===== src/rtl/seg_disp_pkg.sv =====
// Shared definitions for the multiplexed 7-segment message scanner:
// display modes, named glyph codes and the glyph-to-segment decoder.
package seg_disp_pkg;

  localparam logic [1:0] MODE_STATIC = 2'd0;
  localparam logic [1:0] MODE_BLINK  = 2'd1;
  localparam logic [1:0] MODE_SCROLL = 2'd2;
  localparam logic [1:0] MODE_BLANK  = 2'd3;

  localparam logic [3:0] GLY_P     = 4'hA;
  localparam logic [3:0] GLY_E     = 4'hB;
  localparam logic [3:0] GLY_N     = 4'hC;
  localparam logic [3:0] GLY_C     = 4'hD;
  localparam logic [3:0] GLY_DASH  = 4'hE;
  localparam logic [3:0] GLY_BLANK = 4'hF;

  // Returns {g,f,e,d,c,b,a} with a lit segment = 1.
  function automatic logic [6:0] glyph_to_seg(input logic [3:0] code);
    case (code)
      4'h0:      return 7'h3F;
      4'h1:      return 7'h06;
      4'h2:      return 7'h5B;
      4'h3:      return 7'h4F;
      4'h4:      return 7'h66;
      4'h5:      return 7'h6D;
      4'h6:      return 7'h7D;
      4'h7:      return 7'h07;
      4'h8:      return 7'h7F;
      4'h9:      return 7'h6F;
      GLY_P:     return 7'h73;
      GLY_E:     return 7'h79;
      GLY_N:     return 7'h54;
      GLY_C:     return 7'h39;
      GLY_DASH:  return 7'h40;
      default:   return 7'h00;
    endcase
  endfunction

endpackage


===== src/rtl/seg_scan_timer.sv =====
// Scan timing: prescaler, digit index, blink phase and scroll offset.
// index/blink_on/offset are the values for the slot that begins at the next edge.
module seg_scan_timer #(
  parameter int NUM_DIGITS    = 4,
  parameter int PRESCALE      = 1000,
  parameter int BLINK_FRAMES  = 64,
  parameter int SCROLL_FRAMES = 128,
  localparam int IDX_W = $clog2(NUM_DIGITS)
) (
  input  logic             clk,
  input  logic             rst,
  input  logic             scroll_en,
  input  logic             commit,
  output logic             slot_tick,
  output logic             frame_tick,
  output logic [IDX_W-1:0] index,
  output logic             blink_on,
  output logic [IDX_W-1:0] offset
);

  localparam int PS_W = $clog2(PRESCALE);
  localparam int BL_W = (BLINK_FRAMES > 1) ? $clog2(BLINK_FRAMES) : 1;
  localparam int SC_W = (SCROLL_FRAMES > 1) ? $clog2(SCROLL_FRAMES) : 1;

  logic [PS_W-1:0]  ps_q, ps_nxt;
  logic [IDX_W-1:0] index_q;
  logic [BL_W-1:0]  blink_cnt_q, blink_cnt_nxt;
  logic             blink_q;
  logic [SC_W-1:0]  scroll_cnt_q, scroll_cnt_nxt;
  logic [IDX_W-1:0] offset_q;

  assign slot_tick  = (ps_q == PS_W'(PRESCALE - 1));
  assign frame_tick = slot_tick && (index_q == IDX_W'(NUM_DIGITS - 1));

  // NOTE: every output of a combinational block gets a default first, so no path can infer a latch.
  always_comb begin
    ps_nxt         = slot_tick ? '0 : ps_q + PS_W'(1);
    index          = index_q;
    blink_cnt_nxt  = blink_cnt_q;
    blink_on       = blink_q;
    scroll_cnt_nxt = scroll_cnt_q;
    offset         = offset_q;

    if (slot_tick)
      index = frame_tick ? '0 : index_q + IDX_W'(1);

    if (frame_tick) begin
      if (blink_cnt_q == BL_W'(BLINK_FRAMES - 1)) begin
        blink_cnt_nxt = '0;
        blink_on      = ~blink_q;
      end else begin
        blink_cnt_nxt = blink_cnt_q + BL_W'(1);
      end
    end

    // A fresh message or leaving scroll mode restarts the scroll from digit 0.
    if (!scroll_en || commit) begin
      scroll_cnt_nxt = '0;
      offset         = '0;
    end else if (frame_tick) begin
      if (scroll_cnt_q == SC_W'(SCROLL_FRAMES - 1)) begin
        scroll_cnt_nxt = '0;
        offset = (offset_q == IDX_W'(NUM_DIGITS - 1)) ? '0 : offset_q + IDX_W'(1);
      end else begin
        scroll_cnt_nxt = scroll_cnt_q + SC_W'(1);
      end
    end
  end

  // NOTE: sequential state uses non-blocking assignments so every register samples pre-edge values.
  always_ff @(posedge clk or negedge rst) begin
    if (!rst) begin
      ps_q         <= '0;
      index_q      <= '0;
      blink_cnt_q  <= '0;
      blink_q      <= 1'b1;
      scroll_cnt_q <= '0;
      offset_q     <= '0;
    end else begin
      ps_q         <= ps_nxt;
      index_q      <= index;
      blink_cnt_q  <= blink_cnt_nxt;
      blink_q      <= blink_on;
      scroll_cnt_q <= scroll_cnt_nxt;
      offset_q     <= offset;
    end
  end

endmodule


===== src/rtl/seg_scan_display.sv =====
// Multiplexed 7-segment message scanner with tear-free message loading
// and static, blink, scroll-left and blank rendering.
module seg_scan_display
  import seg_disp_pkg::*;
#(
  parameter int                      NUM_DIGITS    = 4,
  parameter int                      PRESCALE      = 1000,
  parameter int                      BLINK_FRAMES  = 64,
  parameter int                      SCROLL_FRAMES = 128,
  parameter logic [4*NUM_DIGITS-1:0] INIT_MSG      = 16'hCBA0,
  parameter bit                      COM_ACT_HIGH  = 1'b1,
  parameter bit                      SEG_ACT_HIGH  = 1'b1
) (
  input  logic                      clk,
  input  logic                      rst,
  input  logic                      load,
  input  logic [4*NUM_DIGITS-1:0]   msg_in,
  input  logic [1:0]                mode,
  output logic [NUM_DIGITS-1:0]     com,
  output logic [6:0]                seg,
  output logic                      load_pending,
  output logic                      frame_tick
);

  localparam int                    IDX_W    = $clog2(NUM_DIGITS);
  localparam int                    MSG_W    = 4 * NUM_DIGITS;
  localparam logic [NUM_DIGITS-1:0] COM_INIT = {{(NUM_DIGITS-1){1'b0}}, 1'b1};
  localparam logic [6:0]            SEG_INIT = glyph_to_seg(INIT_MSG[3:0]);

  logic             slot_tick;
  logic             blink_on;
  logic             commit;
  logic [IDX_W-1:0] index;
  logic [IDX_W-1:0] offset;
  logic [MSG_W-1:0] msg_q, shadow_q, msg_nxt;
  int               digit_sel;
  logic [3:0]       code;
  logic [6:0]       seg_raw;
  logic [NUM_DIGITS-1:0] com_raw;

  seg_scan_timer #(
    .NUM_DIGITS    (NUM_DIGITS),
    .PRESCALE      (PRESCALE),
    .BLINK_FRAMES  (BLINK_FRAMES),
    .SCROLL_FRAMES (SCROLL_FRAMES)
  ) u_timer (
    .clk        (clk),
    .rst        (rst),
    .scroll_en  (mode == MODE_SCROLL),
    .commit     (commit),
    .slot_tick  (slot_tick),
    .frame_tick (frame_tick),
    .index      (index),
    .blink_on   (blink_on),
    .offset     (offset)
  );

  // Messages only switch at the frame boundary; a load on that very cycle goes straight in.
  assign commit = frame_tick && (load || load_pending);

  always_comb begin
    msg_nxt = msg_q;
    if (frame_tick) begin
      if (load)              msg_nxt = msg_in;
      else if (load_pending) msg_nxt = shadow_q;
    end
  end

  // Render the slot that starts at the next edge from the post-edge message and timer state.
  always_comb begin
    digit_sel = int'(index) + int'(offset);
    if (digit_sel >= NUM_DIGITS) digit_sel = digit_sel - NUM_DIGITS;
    code = GLY_BLANK;
    for (int d = 0; d < NUM_DIGITS; d++)
      if (d == digit_sel) code = msg_nxt[4*d +: 4];

    case (mode)
      MODE_STATIC, MODE_SCROLL: seg_raw = glyph_to_seg(code);
      MODE_BLINK:               seg_raw = blink_on ? glyph_to_seg(code) : 7'h00;
      default:                  seg_raw = 7'h00;
    endcase

    com_raw = COM_INIT << index;
  end

  always_ff @(posedge clk or negedge rst) begin
    if (!rst) begin
      msg_q        <= INIT_MSG;
      shadow_q     <= INIT_MSG;
      load_pending <= 1'b0;
      com          <= COM_ACT_HIGH ? COM_INIT : ~COM_INIT;
      seg          <= SEG_ACT_HIGH ? SEG_INIT : ~SEG_INIT;
    end else begin
      msg_q <= msg_nxt;
      if (frame_tick) begin
        load_pending <= 1'b0;
      end else if (load) begin
        shadow_q     <= msg_in;
        load_pending <= 1'b1;
      end
      if (slot_tick) begin
        com <= COM_ACT_HIGH ? com_raw : ~com_raw;
        seg <= SEG_ACT_HIGH ? seg_raw : ~seg_raw;
      end
    end
  end

endmodule


===== config.mk =====
export PLATFORM = asap7
export DESIGN_NAME = seg_scan_display
export DESIGN_NICKNAME = d
export VERILOG_FILES = /design/src/rtl/seg_disp_pkg.sv /design/src/rtl/seg_scan_timer.sv /design/src/rtl/seg_scan_display.sv
export SDC_FILE = /design/constraint.sdc
export NUM_CORES = 1
export LEC_CHECK = 0
export BUFFER_PORTS_ARGS = -buffer_cell BUFx2_ASAP7_75t_R
export CORE_UTILIZATION = 35
export CORNER = TC
export CTS_BUF_LIST = BUFx16f_ASAP7_75t_R
export DETAILED_ROUTE_END_ITERATION = 12
export PLACE_DENSITY = 0.61
export SETUP_SLACK_MARGIN = 2.0
export SLEW_MARGIN = 10
export SYNTH_ARGS = -nofsm -noshare
export SYNTH_HDL_FRONTEND = slang
export SYNTH_SLANG_ARGS = --single-unit

===== constraint.sdc =====
# times in ps, capacitances in fF
create_clock -name clk -period 1000 [get_ports clk]
set_input_delay 200 -clock clk [delete_from_list [all_inputs] [get_ports clk]]
set_output_delay 200 -clock clk [all_outputs]
set_load 0.5 [all_outputs]

==> flow_summary.toml, run 1 <==
[power]
power_frac_comb_pct = 9.9
peakVddDrop_v = 0.0008551
p_sw_uw = 49.17
p_per_area_nw_per_um2 = 2612
intPower_uw = 132.9
clockPowerShare_pct = 54.9
pwr-share-seq_pct = 35.2
swShare_pct = 27.00
p_leak_uw = 0.04840

[route]
top_layer_used = "M5"
wl_m4_um = 79
dr.pass1.iters = 3
drt_iter0_markers = 85
drt_wl_total_mm = 1.136
dr_wl_m3_um = 529
viasPerCell = 6.693
drtAntennaViolNets = 0
vias = 4029
wl_per_cell_um = 1.887
wl_m2_um = 490
post-route-drc-count = 0

[grt]
grt_usage_pct = 6.365
grt-ovfl-total = 0
grt_max_degree = 45
grt_pass1_vias = 3693
grt_pass1_wl_mm = 1.847

[yosys]
yosysMostFrequentCell = "DFFASRHQNx1"
synth_seq_cells = 72
synth_common_cells = "72 x DFFASRHQNx1, 46 x INVx1, 30 x AO21x1, 29 x NAND2x1"
netlist_instances = 404
ys_top_cells_by_area = "DFFASRHQNx1 46%, AO21x1 4.4%, OA21x2 4.3%"
async_reset_ff_share_pct = 100.0
ys_seq_area_share_pct = 45.87
synth_warnings = 1
synth_top_area_share_pct = 45.87
synthFlopType = "DFFASRHQNx1"
netlist_area_um2 = 59.50
syn_area_per_cell_um2 = 0.1473
ys_types = 37
synth_top_area_cell = "DFFASRHQNx1"

[clocking]
cts.repair.resized = 0
cts_tree = "done"
clock_latency_ps = 48
cts_hold_buf = 0
clock-root-buffer = "BUFx16f"
cts_buffer_depth = 2
cts_inserted_buffers = 9
clk_pin_slew_ps = 10
cts_setup_buffers = 0
htreeDepth = 3
cts_sinks = 72

[timing]
rsz0062_at_grt = "false"
slew_violations = 0
worst_pin_slew_ps = 218.2
hold_slack_ps = 55.96
skew_ps = 4.668
period_share_pct = 65.64
tns_ps = 0
max_freq_ghz = 1.523
setup_violations = 0
slew-limit-headroom_pct = 31.81
hold_viol_final = 0
min_period_ps = 656.4

[layout]
diodes = 0
fin_nets = 524
area_delta_synth_final_pct = 17.18
drive_above_1_share_pct = 25.00
layout.cells.non_filler = 602

[place]
dp_cells = 586
hpwl_um = 812.2
numPortBuffers = 33
gp_congestion = 0.5385

[critical_path]
cp.required_ps = 1037
cp-end-kind = "flip-flop"
path_class = "in -> reg"
critPathLaunchType = "input pin"
worstPathArrival_ps = 693
rr_startpoint = "u_timer.ps_q[0]$_DFF_PN0_"
cp-startpoint = "load"
cp_max_fo = 16

[floorplanning]
start_util_pct = 36.18
core-area_um2 = 164.5
die_w_um = 15.04
die_area_um2 = 226.1
chipHeight_um = 15.04
ios = 34
num_rows = 47

[min_path]
min-delay-start = "msg_q[8]$_DFF_PN1_"
holdCritPathClass = "reg -> reg"

[outcome]
status = "complete, no violations"

[job]
maxCapViolCount = 0
final cells by class:
type	instances	area [um^2]
repair buffers	34	2.493
fillers	800	94.74
multi-input cells	268	28.75
clock inverters	7	0.3937
well taps	94	2.741
inverters	46	2.012
clock buffers	9	2.887
tie cells	72	3.149
flip-flops and latches	72	27.29
path summary, 6_finish.rpt:
path | to | slack [ps] | depth (start not counted)
max in group asynchronous | com[0]$_DFFE_PN1P_ | 655 | 2
hold reg to reg | msg_q[8]$_DFF_PN1_ | 56 | 1
setup reg to reg | seg[4]$_DFFE_PN1P_ | 375 | 11
min in group asynchronous | shadow_q[13]$_DFFE_PN0P_ | 174 | 1
setup / recovery | seg[5]$_DFFE_PN1P_ | 344 | 12
hold / removal | msg_q[8]$_DFF_PN1_ | 56 | 1
layout by cell type, fill, tap and decap left out, types with 6 or more instances in the layout:
cell,instances
AND2x2,11
AND3x1,14
AND4x1,6
AO21x1,30
AO22x1,7
AOI21x1,6
BUFx16f,9
BUFx2,33
DFFASRHQNx1,72
INVx1,49
NAND2x1,29
NOR2x1,25
NOR3x1,6
OA21x2,25
OAI21x1,11
OR2x2,13
OR3x1,21
OR4x1,11
TIEHIx1,72
XNOR2x2,7
XOR2x2,10
worst max-delay path: stages:
cell and delay, ps:
BUFx2 38, INVx1 46, AO21x1 35, NOR3x1 42, OR3x1 45, OR4x2 56, AO21x1 33, OA211x2 45
OR3x1 52, MAJx2 41, OR2x2 22, AO32x1 28
through the flow:
step           instance area [um^2]  utilization, %  setup WS, ps  power (uW)
3_5_place_dp                  66.44           40.40         296.5       83.02
4_1_cts                       69.72           42.39         345.5       183.6
2_1_floorplan                 62.61               -         369.8       77.63
5_1_grt                       69.72           42.39         332.1       187.8
3_3_place_gp                  66.44           40.40         305.4       82.89
6_report                      69.72           42.39         343.6       182.1
cell families (layout without fill, tap and decap cells):
kind of cell | count (synthesis) | in the layout | synth area share, %
adder cells (fa/ha/maj) | 1 | 1 | 0.2205
buffers and inverters | 63 | 96 | 5.734
AND/OR/NAND/NOR | 145 | 145 | 22.91
AO/OA/AOI/OAI | 105 | 105 | 20.61
flip-flops | 72 | 72 | 45.87
XOR/XNOR | 17 | 17 | 4.582
other | 1 | 72 | 0.07351
power groups by stage:
stage	Sequential, uW	Combinational, uW	Clock, uW
finish	64.1	18.0	100
global route	64.2	19.2	104
CTS	64.1	18.0	101
detailed placement	65.1	17.9	0
global placement	65.1	17.8	0
floorplan	64.9	12.8	0
routing by layer:
metal / global-route usage [%] / vias up
M1: - / 1522
M2: 15.66 / 2297
M3: 11.49 / 182
M4: 1.548 / 28
M5: 2.678 / 0
M6: 0 / 0
M7: 0 / -
state kept, by name, indices dropped and copies added, names as in the netlist:
signal                flops
com                       4
load_pending              1
msg_q                    16
seg                       7
shadow_q                 16
u_timer.blink_cnt_q       6
u_timer.blink_q           1
u_timer.index_q           2
u_timer.offset_q          2
u_timer.ps_q             10
u_timer.scroll_cnt_q      7
(Power assumes the default switching activity.)
==> run 2: changes to the inputs <==
--- a/config.mk
+++ b/config.mk
@@ -5,6 +5,7 @@
 export SDC_FILE = /design/constraint.sdc
 export NUM_CORES = 1
 export LEC_CHECK = 0
+export ABC_AREA = 1
 export BUFFER_PORTS_ARGS = -buffer_cell BUFx2_ASAP7_75t_R
 export CORE_UTILIZATION = 35
 export CORNER = TC
==> constraint.sdc (replaced) <==
# times in ps, capacitances in fF
create_clock -name clk -period 670 [get_ports clk]
set_input_delay 134 -clock clk [delete_from_list [all_inputs] [get_ports clk]]
set_output_delay 134 -clock clk [all_outputs]
set_load 0.5 [all_outputs]
==> run 2 against run 1 <==
  * Via count shrank 0.12%
  * Combinational power increased by 4%
  * Clock power grew 52%
  * Cell count rose by 7.6%
  * Worst setup slack worse by 230 ps
  * Global-route usage decreased by 0.39 points
  * Non-clock buffer count increased by 2
  * Total power rose by 47%
  * Critical endpoint is now seg[3]$_DFFE_PN1P_
  * Largest cell class unchanged
  * Highest routed layer unchanged
==> flow_summary.toml, run 2 <==
[place]
gp_congestion = 0.5714
hpwl_um = 819.4
post_dp_cell_area_um2 = 70.35
numPortBuffers = 33

[layout]
fin_nets = 567
final_cell_mix = "76 x INVx1, 72 x DFFASRHQNx1, 72 x TIEHIx1, 54 x NAND2x1, 37 x NOR2x1"
drive_above_1_share_pct = 20.73
final_area_um2 = 73.67
diodes = 0
biggestRegsByFlops = "msg_q: 16 flops, shadow_q: 16 flops, u_timer.ps_q: 10 flops"
area_delta_synth_final_pct = 18.09
layout_commonest_cell = "INVx1"

[timing]
period_share_pct = 83.00
slew-limit-headroom_pct = 42.30
slew_violations = 0
worst_pin_slew_ps = 184.6
tns_ps = 0
setup_violations = 0
rsz0062_at_grt = "false"
skew_ps = 4.308
hold_viol_final = 0
min_period_ps = 556.1
max_freq_ghz = 1.798

[clocking]
cts.repair.resized = 0
clock_latency_ps = 49
cts_buffer_depth = 2
clock-root-buffer = "BUFx16f"
cts_setup_buffers = 0
cts_inserted_buffers = 9
htreeDepth = 3
cts_tree = "done"
cts_hold_buf = 0
clk_pin_slew_ps = 11
cts_sinks = 72

[critical_path]
r2r_cells = 17
worstPathArrival_ps = 583
critPathLaunchType = "flip-flop"
path_class = "reg -> reg"
cp-end-kind = "flip-flop"
rr_startpoint = "u_timer.ps_q[0]$_DFF_PN0_"
crit_end = "seg[3]$_DFFE_PN1P_"
r2r_setup_slack_ps = 114
cp-startpoint = "u_timer.ps_q[0]$_DFF_PN0_"
r2r-end = "seg[3]$_DFFE_PN1P_"
cp.required_ps = 697
cp_max_fo = 20

[yosys]
async_reset_ff_share_pct = 100.0
ys_top_cells_by_area = "DFFASRHQNx1 44%, NAND2x1 7.6%, OAI21x1 5.6%"
synth_top_area_cell = "DFFASRHQNx1"
yosysMostFrequentCell = "INVx1"
synth_seq_cells = 72
netlist_area_um2 = 62.39
synth_common_cells = "76 x INVx1, 72 x DFFASRHQNx1, 54 x NAND2x1, 37 x NOR2x1, 30 x OAI21x1"
netlist_instances = 438
ys_seq_area_share_pct = 43.75
synth_top_area_share_pct = 43.75
ys_types = 34
synthFlopType = "DFFASRHQNx1"
synth_warnings = 1
syn_area_per_cell_um2 = 0.1424

[route]
viasPerCell = 6.210
wl_m2_um = 462
drt_wl_total_mm = 1.087
drt_iter0_markers = 58
dr_wl_m3_um = 515
drtAntennaViolNets = 0
vias = 4024
wl_per_cell_um = 1.677
post-route-drc-count = 0
wl_m4_um = 90
dr.pass1.iters = 4

[grt]
grt_usage_pct = 5.978
grt_pass1_wl_mm = 1.790
grt_pass1_vias = 3739
grt-ovfl-total = 0
grt_max_degree = 41

[job]
maxCapViolCount = 0

[outcome]
status = "complete, no violations"

[min_path]
holdCritPathClass = "reg -> reg"

[floorplanning]
num_rows = 49
start_util_pct = 35.50
chipHeight_um = 15.35
ios = 34
die_w_um = 15.35
core-area_um2 = 175.7
die_area_um2 = 235.7

[power]
p_leak_uw = 0.05498
p_per_area_nw_per_um2 = 3634
p_total_uw = 267.7
peakVddDrop_v = 0.001354
-- run 2: changes by cell type after synthesis, sizes merged, moves of 18 or more --
cell   before  now
AO22        7   25
NAND2      29   56
NOR2       25   45
INV        46   81
OR3        21    3
AO21       30    8
OAI21      11   30
-- run 2: kinds of logic (layout without fill, tap and decap cells) --
| family | count (synthesis) | in the layout | synth area share (%) |
|---|---|---|---|
| AOI/OAI and AO/OA | 122 | 122 | 23.09 |
| and+or+nand+nor | 138 | 138 | 22.44 |
| buffers and inverters | 91 | 132 | 7.058 |
| other | 1 | 72 | 0.07011 |
| xor gates and xnor gates | 14 | 14 | 3.599 |
| DFF | 72 | 72 | 43.75 |
-- run 2: worst min-delay path by stage --
| stage | startpoint | end | slack (ps) | cells past startpoint |
|---|---|---|---|---|
| 3_3_place_gp | msg_q[14]$_DFF_PN1_ | msg_q[14]$_DFF_PN1_ | 56 | 1 |
| 2_1_floorplan | msg_q[12]$_DFF_PN0_ | msg_q[12]$_DFF_PN0_ | 53 | 1 |
| 4_1_cts | msg_q[14]$_DFF_PN1_ | msg_q[14]$_DFF_PN1_ | 56 | 1 |
| 5_1_grt | msg_q[14]$_DFF_PN1_ | msg_q[14]$_DFF_PN1_ | 57 | 1 |
| 6_report | msg_q[12]$_DFF_PN0_ | msg_q[12]$_DFF_PN0_ | 56 | 1 |
| 3_5_place_dp | msg_q[14]$_DFF_PN1_ | msg_q[14]$_DFF_PN1_ | 57 | 1 |
-- run 2: power breakdown --
part	total [uW]	leakage (uW)	switching (uW)	internal (uW)
clock network	152	0.00506	57.0	95.0
registers	97.0	0.0126	1.65	95.3
logic	18.8	0.0373	11.8	6.91
-- run 2: final cells by class --
cell class / count / area (um^2)
inverters: 81 / 3.674
clock inverters: 6 / 0.4374
multi-input cells: 274 / 30.65
well taps: 98 / 2.858
fillers: 844 / 102.1
clock buffers: 9 / 2.887
tie cells: 72 / 3.149
repair buffers: 36 / 2.726
flip-flops and latches: 72 / 27.29
-- run 2: through the flow --
stage | utilization [%] | hold slack (ps) | cells | worst slack [ps]
CTS | 41.92 | 56.37 | 648 | 113.0
finish | 41.92 | 55.86 | 648 | 113.9
global placement | 40.03 | 56.00 | 633 | 117.5
global route | 41.92 | 56.96 | 648 | 85.30
floorplan | - | 53.33 | 509 | 185.4
detailed placement | 40.03 | 56.60 | 633 | 112.8
-- run 2: critical path, stage by stage, from the launching register on --
cell and delay, ps:
DFFASRHQNx1 76, NOR2x2 26, NAND3x2 29, NOR2x2 34
NAND2x1 30, NOR2x1 26, BUFx3 44, NOR2x2 26
INVx1 22, NAND2x1 20, AOI21x1 19, NOR2x1 38
AOI21x1 19, OAI21x1 39, NOR2x1 28, NOR2x1 23
NOR2x1 15, OAI21x1 13
-- run 2: layer usage --
layer	track usage [%]	vias to the layer above	share of wire (%)
M1	-	1563	-
M2	14.39	2270	43
M3	11.12	172	47
M4	2.471	19	8.3
M5	1.435	0	1.7
M6	0	0	0
M7	0	-	0
==> run 3: changes to the inputs <==
==> constraint.sdc (replaced) <==
# times in ps, capacitances in fF
create_clock -name clk -period 530 [get_ports clk]
set_input_delay 106 -clock clk [delete_from_list [all_inputs] [get_ports clk]]
set_output_delay 106 -clock clk [all_outputs]
set_load 0.5 [all_outputs]
==> run 3 against run 2 <==
  * Register-to-register slack got worse by 87 ps
  * Count of clock-buffer cells in the layout stayed put
  * Worst hold slack lost 0.50 ps
  * Flip-flop and latch count is the same
  * Die area is the same
==> flow_summary.toml, run 3 (synthesis results as in run 2) <==
[grt]
grt_pass1_vias = 3648
grt_pass1_wl_mm = 1.799
grt-ovfl-total = 0
use_m4_pct = 2.368
grt_max_degree = 39
use_m2_pct = 15.16
grt_use_m3_pct = 10.67
busiest_layer = "M2"
grt_usage_pct = 6.030

[place]
pre_cts_ws_ps = 15.21
hpwl_um = 833.1
gp_congestion = 0.5387
numPortBuffers = 33

[route]
drt_iter0_markers = 67
post-route-drc-count = 0
drt_wl_total_mm = 1.074
vias = 4009
viasPerCell = 6.121
drtAntennaViolNets = 0
dr.pass1.iters = 3
wl_per_cell_um = 1.640

[floorplanning]
core-area_um2 = 175.7
die_area_um2 = 235.7
ios = 34
num_rows = 49
die_w_um = 15.35
start_util_pct = 35.50
chipHeight_um = 15.35

[job]
maxCapViolCount = 0

[timing]
slew_violations = 0
rsz0062_at_grt = "false"
skew_ps = 5.685
slew-limit-headroom_pct = 34.48
min_period_ps = 503.1
tns_ps = 0
max_freq_ghz = 1.988
hold_viol_final = 0
setup_violations = 0
worst_pin_slew_ps = 209.7
fin_ws_ps = 26.93
hold_slack_ps = 55.36
period_share_pct = 94.92

[critical_path]
critPathSlowestCell = "DFFASRHQNx1"
critical_path.cell_chain = "NOR2x2, NAND3x2, NOR2x2, BUFx3, XOR2x2, INVx1, NOR2x1, NOR2x2, NAND2x2, OAI21x1, OAI21x1, NOR2x1, NOR2x1, NOR2x1, OAI21x1"
cp.required_ps = 557
r2r_setup_slack_ps = 27
worstPathArrival_ps = 530
cp_max_fo = 10
critPathMaxStageDelay_ps = 75
critPathLaunchType = "flip-flop"
rr_startpoint = "u_timer.ps_q[0]$_DFF_PN0_"
r2r_cells = 15
critPathMostFrequentCell = "NOR2x1"
cp-end-kind = "flip-flop"
crit_end = "seg[3]$_DFFE_PN1P_"
r2r-end = "seg[3]$_DFFE_PN1P_"
path_class = "reg -> reg"
cp-startpoint = "u_timer.ps_q[0]$_DFF_PN0_"

[min_path]
holdCritPathClass = "reg -> reg"
min-delay-start = "msg_q[12]$_DFF_PN0_"

[layout]
area_delta_synth_final_pct = 19.14
layout_commonest_cell = "INVx1"
fin_nets = 573
biggestRegsByFlops = "msg_q: 16 flops, shadow_q: 16 flops, u_timer.ps_q: 10 flops"
diodes = 0
drive_above_1_share_pct = 22.08
final_cell_mix = "76 x INVx1, 72 x DFFASRHQNx1, 72 x TIEHIx1, 53 x NAND2x1, 36 x NOR2x1"

[clocking]
cts_tree = "done"
cts_hold_buf = 0
cts_buffer_depth = 2
cts_sinks = 72
clock_latency_ps = 50
cts_inserted_buffers = 9
clock-root-buffer = "BUFx16f"
htreeDepth = 3
clk_pin_slew_ps = 11

[power]
peakVddDrop_v = 0.002058
p_leak_uw = 0.05618
p_per_area_nw_per_um2 = 4554

[outcome]
status = "complete, no violations"
==> run 3: cell types whose count changed in the layout (fill, tap and decap cells not counted), sizes merged <==
cell  change
BUF       +6
INV       +1
==> run 3: how the worst min path moves through the flow <==
| stage | endpoint | cells past startpoint |
|---|---|---|
| floorplan | msg_q[12]$_DFF_PN0_ | 1 |
| global placement | msg_q[14]$_DFF_PN1_ | 1 |
| detailed placement | msg_q[12]$_DFF_PN0_ | 1 |
| CTS | msg_q[12]$_DFF_PN0_ | 1 |
| global route | msg_q[12]$_DFF_PN0_ | 1 |
| finish | msg_q[12]$_DFF_PN0_ | 1 |
==> run 3: final cells by class <==
class | count | area [um^2]
clock buffers | 9 | 2.887
inverters | 81 | 3.674
clock inverters | 7 | 0.4811
well taps | 98 | 2.858
repair buffers | 42 | 3.222
multi-input cells | 274 | 30.76
fillers | 859 | 101.4
flip-flops and latches | 72 | 27.29
tie cells | 72 | 3.149
==> run 3: stage by stage <==
stage	cells	area, um^2	total power [uW]	utilization (%)
2_1_floorplan	509	65.49	139.9	-
3_5_place_dp	638	70.73	148.6	40.24
5_1_grt	655	74.33	348.7	42.29
3_3_place_gp	638	70.73	148.4	40.24
4_1_cts	654	74.10	342.0	42.16
6_report	655	74.33	338.5	42.29
==> run 3: what timing repair did <==
action | CTS | global route
endpoints found under the setup margin | 0 | 6
gates resized for setup | 0 | 3
setup buffers | 0 | 1
==> run 3: critical path, delay by kind of cell, from the launching register on <==
| kind | cells | cell delay, ps |
|---|---|---|
| xor+xnor | 1 | 44 |
| simple gates | 9 | 240 |
| buf+inv | 2 | 48 |
| flops | 1 | 75 |
| compound gates | 3 | 68 |
==> run 3: per-layer routing <==
layer,wire length (um),vias up,share of wire [%]
M7,0,-,0
M6,0,0,0
M5,20,0,1.9
M4,74,22,6.9
M3,499,145,46
M2,481,2266,45
M1,-,1576,-
==> run 3: report_power, final <==
part	switching (uW)	internal (uW)
Sequential	2.12	120
Combinational	15.0	8.90
Clock	71.7	120
